$ cat src/rtl/seq_pkg.sv
// Shared types for the 1011-marker serial link: transmitter state encoding and marker constant.
package seq_pkg;

    typedef enum logic [2:0] {
        ST_IDLE = 3'd0,
        ST_MARK = 3'd1,
        ST_DATA = 3'd2,
        ST_PAR  = 3'd3,
        ST_GAP  = 3'd4
    } tx_state_t;

    localparam logic [3:0] MARKER_1011 = 4'b1011;

    // Marker bits go out MSB first, so index 0 selects marker[3].
    function automatic logic marker_bit(input logic [3:0] marker, input logic [1:0] idx);
        return marker[2'd3 - idx];
    endfunction

endpackage

$ cat src/rtl/seq_piso.sv
// Parallel-load, shift-left register; the serial output is the MSB.
module seq_piso #(
    parameter int DATA_W = 8
) (
    input  logic              clk,
    input  logic              rst,
    input  logic              load,
    input  logic              shift,
    input  logic [DATA_W-1:0] din,
    output logic              msb
);

    logic [DATA_W-1:0] sr_reg;

    genvar gi;
    generate
        for (gi = 0; gi < DATA_W; gi++) begin : g_bit
            logic fill;
            if (gi == 0) begin : g_lsb
                assign fill = 1'b0;
            end else begin : g_upper
                assign fill = sr_reg[gi-1];
            end

            always_ff @(posedge clk) begin
                if (rst) begin
                    sr_reg[gi] <= 1'b0;
                end else if (load) begin
                    sr_reg[gi] <= din[gi];
                end else if (shift) begin
                    sr_reg[gi] <= fill;
                end
            end
        end
    endgenerate

    assign msb = sr_reg[DATA_W-1];

endmodule

$ cat src/rtl/seq_frame_tx.sv
// Serial frame transmitter: marker 1011, payload MSB first, optional even parity bit
// (build with SEQ_TX_PARITY_EN), then an idle gap. All outputs are registered.
module seq_frame_tx
    import seq_pkg::*;
#(
    parameter int         DATA_W  = 8,
    parameter logic [3:0] MARKER  = MARKER_1011,
    parameter int         GAP_CYC = 2
) (
    input  logic              clk,
    input  logic              rst,
    input  logic              load_valid,
    output logic              load_ready,
    input  logic [DATA_W-1:0] load_data,
    output logic              tx_bit,
    output logic              tx_valid,
    output logic              busy,
    output logic              frame_done,
    output logic [2:0]        prs_st
);

    // Counter sized for the payload, widened only if the marker or gap phase needs more.
    localparam int CNT_A  = $clog2(DATA_W + 1);
    localparam int CNT_B  = (GAP_CYC > 0) ? $clog2(GAP_CYC + 1) : 1;
    localparam int CNT_AB = (CNT_A > CNT_B) ? CNT_A : CNT_B;
    localparam int CNT_W  = (CNT_AB > 2) ? CNT_AB : 2;

    localparam logic [CNT_W-1:0] MARK_LAST = CNT_W'(3);
    localparam logic [CNT_W-1:0] DATA_LAST = CNT_W'(DATA_W - 1);
    localparam logic [CNT_W-1:0] GAP_LAST  = CNT_W'((GAP_CYC > 0) ? GAP_CYC - 1 : 0);

`ifdef SEQ_TX_PARITY_EN
    localparam bit FD_ON_DATA = 1'b0;
`else
    localparam bit FD_ON_DATA = 1'b1;
`endif

    tx_state_t        state_reg;
    logic [CNT_W-1:0] cnt_reg;
    logic             tx_bit_reg;
    logic             tx_valid_reg;
    logic             busy_reg;
    logic             frame_done_reg;
    logic             load_ready_reg;

    logic accept;
    logic piso_shift;
    logic piso_msb;

    assign accept     = load_valid && load_ready_reg;
    // The payload MSB is consumed on the MARK->DATA edge and on every DATA edge but the last.
    assign piso_shift = ((state_reg == ST_MARK) && (cnt_reg == MARK_LAST)) ||
                        ((state_reg == ST_DATA) && (cnt_reg != DATA_LAST));

    seq_piso #(
        .DATA_W (DATA_W)
    ) u_piso (
        .clk   (clk),
        .rst   (rst),
        .load  (accept),
        .shift (piso_shift),
        .din   (load_data),
        .msb   (piso_msb)
    );

`ifdef SEQ_TX_PARITY_EN
    logic parity_reg;

    always_ff @(posedge clk) begin
        if (rst) begin
            parity_reg <= 1'b0;
        end else if (accept) begin
            parity_reg <= ^load_data;
        end
    end
`endif

    always_ff @(posedge clk) begin
        if (rst) begin
            state_reg      <= ST_IDLE;
            cnt_reg        <= '0;
            tx_bit_reg     <= 1'b0;
            tx_valid_reg   <= 1'b0;
            busy_reg       <= 1'b0;
            frame_done_reg <= 1'b0;
            load_ready_reg <= 1'b1;
        end else begin
            frame_done_reg <= 1'b0;
            case (state_reg)
                ST_IDLE: begin
                    if (accept) begin
                        state_reg      <= ST_MARK;
                        cnt_reg        <= '0;
                        tx_bit_reg     <= MARKER[3];
                        tx_valid_reg   <= 1'b1;
                        busy_reg       <= 1'b1;
                        load_ready_reg <= 1'b0;
                    end
                end
                ST_MARK: begin
                    if (cnt_reg == MARK_LAST) begin
                        state_reg      <= ST_DATA;
                        cnt_reg        <= '0;
                        tx_bit_reg     <= piso_msb;
                        frame_done_reg <= FD_ON_DATA && (DATA_W == 1);
                    end else begin
                        cnt_reg    <= cnt_reg + CNT_W'(1);
                        tx_bit_reg <= marker_bit(MARKER, cnt_reg[1:0] + 2'd1);
                    end
                end
                ST_DATA: begin
                    if (cnt_reg == DATA_LAST) begin
`ifdef SEQ_TX_PARITY_EN
                        state_reg      <= ST_PAR;
                        cnt_reg        <= '0;
                        tx_bit_reg     <= parity_reg;
                        frame_done_reg <= 1'b1;
`else
                        cnt_reg      <= '0;
                        tx_bit_reg   <= 1'b0;
                        tx_valid_reg <= 1'b0;
                        if (GAP_CYC > 0) begin
                            state_reg <= ST_GAP;
                        end else begin
                            state_reg      <= ST_IDLE;
                            busy_reg       <= 1'b0;
                            load_ready_reg <= 1'b1;
                        end
`endif
                    end else begin
                        cnt_reg        <= cnt_reg + CNT_W'(1);
                        tx_bit_reg     <= piso_msb;
                        frame_done_reg <= FD_ON_DATA && ((cnt_reg + CNT_W'(1)) == DATA_LAST);
                    end
                end
`ifdef SEQ_TX_PARITY_EN
                ST_PAR: begin
                    cnt_reg      <= '0;
                    tx_bit_reg   <= 1'b0;
                    tx_valid_reg <= 1'b0;
                    if (GAP_CYC > 0) begin
                        state_reg <= ST_GAP;
                    end else begin
                        state_reg      <= ST_IDLE;
                        busy_reg       <= 1'b0;
                        load_ready_reg <= 1'b1;
                    end
                end
`endif
                ST_GAP: begin
                    if (cnt_reg == GAP_LAST) begin
                        state_reg      <= ST_IDLE;
                        cnt_reg        <= '0;
                        busy_reg       <= 1'b0;
                        load_ready_reg <= 1'b1;
                    end else begin
                        cnt_reg <= cnt_reg + CNT_W'(1);
                    end
                end
                default: begin
                    state_reg      <= ST_IDLE;
                    cnt_reg        <= '0;
                    tx_bit_reg     <= 1'b0;
                    tx_valid_reg   <= 1'b0;
                    busy_reg       <= 1'b0;
                    load_ready_reg <= 1'b1;
                end
            endcase
        end
    end

    assign load_ready = load_ready_reg;
    assign tx_bit     = tx_bit_reg;
    assign tx_valid   = tx_valid_reg;
    assign busy       = busy_reg;
    assign frame_done = frame_done_reg;
    assign prs_st     = state_reg;

endmodule

$ cat config.mk
export PLATFORM = ihp-sg13g2
export DESIGN_NAME = seq_frame_tx
export DESIGN_NICKNAME = d
export VERILOG_FILES = /design/src/rtl/seq_pkg.sv /design/src/rtl/seq_piso.sv /design/src/rtl/seq_frame_tx.sv
export SDC_FILE = /design/constraint.sdc
export NUM_CORES = 1
export LEC_CHECK = 0
export ABC_AREA = 1
export BUFFER_PORTS_ARGS = -buffer_cell sg13g2_buf_2
export CORE_AREA = 22 22 85 88
export DETAILED_ROUTE_END_ITERATION = 16
export DIE_AREA = 0 0 107 110
export PLACE_DENSITY = 0.78
export SLEW_MARGIN = 15
export SYNTH_ARGS = -nofsm -noshare
export SYNTH_HDL_FRONTEND = slang
export SYNTH_SLANG_ARGS = --single-unit
$ cat constraint.sdc
create_clock -name clk -period 2.7 [get_ports clk]
set_input_delay 0.405 -clock clk [delete_from_list [all_inputs] [get_ports clk]]
set_output_delay 0.405 -clock clk [all_outputs]
set_load 0.05 [all_outputs]
# Word-level counts from Yosys, hierarchy flattened
# Cells that the tools add are included.
# classes
n_reduce_logical	13
muxes	39
order_cmp	1
div	0
n_eq_ne	12
shifts	0
bitwise_logic	4
n_addsub	3
multipliers	0
# op_table
op	n
two-way mux 1 bit	24
two-way mux 4 bit	4
one-hot mux 4 bit (4 select lines)	1
two-way mux 3 bit	4
one-hot mux 3 bit (4 select lines)	1
one-hot mux 1 bit (3 select lines)	3
== test 4 x 3 -> 1 bit, second input constant	2
AND reduction 3 bit	2
adder 4 x 1 -> 4 bit, second input constant	1
== test 4 x 1 -> 1 bit, second input constant	1
== test 4 x 2 -> 1 bit, second input constant	1
!= test 2 x 1 -> 1 bit, second input constant	2
!= test 2 bit, second input constant	2
!= test 4 x 3 -> 1 bit, second input constant	1
inverter 1 bit	4
one-hot mux 1 bit (4 select lines)	1
AND reduction 4 bit	1
OR reduction 2 bit	2
== test 3 x 1 -> 1 bit, second input constant	1
== test 3 x 2 -> 1 bit, second input constant	1
== test 3 bit, second input constant	1
logical AND 1 bit	3
logical NOT 3 bit	1
less-than comparator 2 x 3 -> 1 bit, second input constant	1
other kinds (7)	7
# word_totals
out_inout_bits	8
word_cells	87
latchBits	0
n_memories	0
reg_bits	20
inputBits	11
mem_bits_ro	0
mem_bits_rw	0

# Depth between registers and ports, before layout
# depth
ltp_word	6
depth_mapped	9

# Cells and area by module
# Synthesis repeated with hierarchy kept, for this count alone.
# unflattened
cells_unflattened	160
area_unflattened_um2	2204.4
# modules_own_cells
mod	seq_area_each_um2	n_inst	cells_each	area_each_um2
seq_frame_tx	587.9	1	103	1382.5
seq_piso	391.9	1	57	821.9

# Worst setup path after synthesis
# No wires, ideal clock.
# synth_timing
path_type	reg2reg
startpoint	reg state_reg[1], in the netlist prs_st[1]
endpoint	reg u_piso.sr_reg[1], in the netlist u_piso.g_bit[2].fill
arrival_time_ns	0.992
n_path_buf	1
setup_ns	0.119
synth_period_minus_slack_ns	1.111
path_slack_ns	1.589
required_ns	2.581
path_stages_with_launch	9
path_cell_list	dfrbpq_1 inv_1 nor3_1 nand2_2 nand3_1 buf_8 nand2_2 nand2_2 nor2_2
# synth_via
elab_chain_len	4
elab_cells_between_ends	6
classes_between	eq/ne (2); reduce/logical (4)
# synth_lines
item	line	text
start, declared	seq_frame_tx.sv:38	tx_state_t state_reg;
start signal, assigned	seq_frame_tx.sv:80	state_reg <= ST_IDLE;
start signal, assigned	seq_frame_tx.sv:92	state_reg <= ST_MARK;
start signal, assigned	seq_frame_tx.sv:102	state_reg <= ST_DATA;
== test 3 x 1 -> 1 bit / == test 3 x 2 -> 1 bit (equally long branches)	seq_frame_tx.sv:52, seq_frame_tx.sv:53	
logical AND 1 bit, on equally long branches	seq_frame_tx.sv:52, seq_frame_tx.sv:53	
logical OR 1 bit (*)	seq_frame_tx.sv:52	assign piso_shift = ((state_reg == ST_MARK) && (cnt_reg == MARK_LAST)) ||
nonzero test 2 bit (no source line) (*)	--	
end signal, assigned by index	seq_piso.sv:29	sr_reg[gi] <= din[gi];
end signal, assigned by index	seq_piso.sv:31	sr_reg[gi] <= fill;
end, declared	seq_piso.sv:13	logic [DATA_W-1:0] sr_reg;
# Mark *: on every way between the ends. The rest lies on a longest branch, timed or not.
# A chain may end at the register's enable or synchronous reset.

# Worst setup path in the final report
# layout_timing
startpoint	reg state_reg[1], in the netlist prs_st[1]
endpoint	reg u_piso.sr_reg[5], in the netlist u_piso.g_bit[6].fill
# Same word-level chain as after synthesis.

==> flow_summary.toml <==
[route]
via_per_inst = 5.156
drt_iter0_drc = 106
finalWirelength_mm = 3.494
drtAntennaViolNets = 0
dr_total_vias = 1026
drtPass1Iterations = 4
wl_per_cell_um = 17.56
drc_errors = 0

[status]
outcome = "complete, no violations"

[cts]
cts.sinks = 20
cts_setup_buffers = 0
h-tree-depth = 2
clock_path_buffers = 2
ctsResizeCount = 0
cts_root_buffer = "buf_2"
cts_buffers = 5
insertion_delay_ns = 0.19
cts.clk_slew.worst_paths_ns = 0.06
postCtsHoldBufs = 0
cts_tree = "built"

[sta]
fanout_violations = 0
final.setup_skew_ns = 0.006305
finalSetupViolations = 0
final.min_clock_period_ns = 1.226
rsz0062_at_grt = "no"
slew_violations = 0
period_share_pct = 45.42
fmax_ghz = 0.8154
worst_pin_slew_ns = 0.2599
tns_ns = 0
holdWs_ns = 0.2989
finalHoldViolCount = 0
maxSlewHeadroom_pct = 89.63

[setup_path]
crit_chain = "inv_1, nor3_1, nand2_2, nand3_1, buf_1, nand2_1, nand2_1, nor2_1"
rr_endpoint = "u_piso.g_bit[6].fill"
cp-end-kind = "flop"
reg2reg_slack_ns = 1.47
cp_max_fo = 6
critPathLaunchType = "flop"
cp_slowest_cell = "dfrbpq_1"
cp_slowest_stage_delay_ns = 0.24
cp_num_cells = 8
worstRegToRegCells = 8
crit_arrival_ns = 1.30
crit_buf_inv = 2
path_delay_family = "simple AND/OR/NAND/NOR gates"
required_ns = 2.78
r2r_start = "prs_st[1]"
crit_type = "flop to flop"
crit_top_cell = "nand2_1"

[synth]
ys.flop_type = "dfrbpq_1"
synth.most_common_cell = "nor2_1"
synthesis.area_um2 = 2121
yosys_warnings = 1
synth-xor-area-share_pct = 0.6843
synthSimpleGateAreaFrac_pct = 38.07
yosysSeqAreaShare_pct = 46.19
synth_top_area_share_pct = 46.19
synthCells = 155
ys_top_cells_by_count = "nor2_1 (31), nand2_1 (25), dfrbpq_1 (20)"
synth_top_cell_by_area = "dfrbpq_1"
ys_types = 20
synth_compound_area_share_pct = 8.127
synth_comb_area_leader = "simple AND/OR/NAND/NOR gates"
synth.area.mux_share_pct = 0
synth-seq-cells = 20
synthTopCellsByArea = "dfrbpq_1 (46%), nor2_1 (11%), nand2_1 (8.6%)"
synth.avg_cell_area_um2 = 13.68

[power]
swShare_pct = 27.22
clockPowerShare_pct = 12.6
power_uw = 768.4
p_int_uw = 559.1
powerDensity_nw_per_um2 = 314.0
max-vdd-ir-drop_uv = 1961
cellLeakagePower_nw = 102.1
comb_power_share_pct = 25.3
power.switching_uw = 209.2
pwr-share-seq_pct = 62.2

[global_route]
antenna_found_initial = 0
grt_max_degree = 9
grt_pass1_vias = 1035
grt_pass1_wl_mm = 5.788
gr-usage-all-layers_pct = 4.556
gr-total-overflow = 0

[floorplanning]
io-pin-count = 19
core_area_um2 = 4041
start_util_pct = 52.49
die_y_um = 110
num_rows = 17
die_area_um2 = 11770
nWellTaps = 0
fp.dieW_um = 107

[place]
gp_congestion = 0.4880
dpl.hpwl_mm = 2.836
place_area_um2 = 2402
io_buffer_count = 18

[hold_path]
whs_endpoint = "tx_valid"
hp-start = "tx_valid"
hold_depth = 2
hold_path.class = "flop to flop"

[layout]
utilization_pct = 60.57
final-seq-area_um2 = 979.8
largest_register_ffs = 7
fin_area_um2 = 2448
area_delta_synth_final_pct = 15.40
diodes = 0
nets = 212
multi_input_area_um2 = 994.3
layout-drive-gt1-share_pct = 20.10
n_fill_cell = 252

[flow_run]
max_cap_viol_count = 0
[worst max path at each step]
| stage | slack, ns | to | start |
|---|---|---|---|
| 3_3_place_gp | 1.34 | u_piso.g_bit[7].fill | load_valid |
| 3_5_place_dp | 1.32 | u_piso.g_bit[6].fill | load_valid |
| 2_1_floorplan | 1.59 | u_piso.g_bit[2].fill | prs_st[1] |
| 6_report | 1.47 | u_piso.g_bit[6].fill | prs_st[1] |
| 4_1_cts | 1.50 | u_piso.g_bit[6].fill | prs_st[1] |
| 5_1_grt | 1.39 | u_piso.g_bit[7].fill | prs_st[1] |
[final cells by class]
type | instances | share of cell area (%)
clock buffer | 5 | 1.853
inverter | 14 | 3.410
multi-input combinational | 117 | 40.62
sequential | 20 | 40.03
tie | 20 | 5.930
timing repair buffer | 23 | 8.154
[metal layers]
metal / share of wire, % / GRT usage, % / wire [um]
Metal2: 57 / 11.97 / 2002
Metal3: 40 / 6.815 / 1401
Metal4: 2.6 / 0 / 91
Metal5: 0 / 0 / 0
[power groups by stage]
stage	clock network (mW)	registers (mW)	logic, mW
finish	0.0965	0.478	0.194
global route	0.111	0.480	0.218
CTS	0.101	0.478	0.194
detailed placement	0	0.485	0.193
global placement	0	0.482	0.192
floorplan	0	0.513	0.121
[worst register-to-register path, stage delays in order (launching register included)]
cell and delay (ns):
dfrbpq_1 0.24, inv_1 0.06, nor3_1 0.22, nand2_2 0.14, nand3_1 0.13, buf_1 0.17, nand2_1 0.08, nand2_1 0.04
nor2_1 0.04
[cell families after synthesis]
family                    count (synthesis)
and+or+nand+nor                          97
DFF                                      20
AOI/OAI and AO/OA                        19
buffers and inverters                    17
xor gates and xnor gates                  1
other                                     1
[stage by stage]
step,setup slack [ns],cells
after global routing,1.387,199
after global placement,1.344,194
after detailed placement,1.323,194
after CTS,1.496,199
final,1.474,199
after floorplan,1.589,174
[cell usage in the layout, fill, tap and decap left out, types with 8 or more instances in the layout]
master | synthesis | final
buf_2 | 1 | 23
nand2_1 | 25 | 25
nor2_1 | 31 | 31
tiehi | 1 | 20
nand3_1 | 8 | 8
a21oi_1 | 15 | 15
nand2_2 | 10 | 10
nor2b_1 | 8 | 8
inv_1 | 12 | 12
dfrbpq_1 | 20 | 20
(Power assumes the default switching activity.)
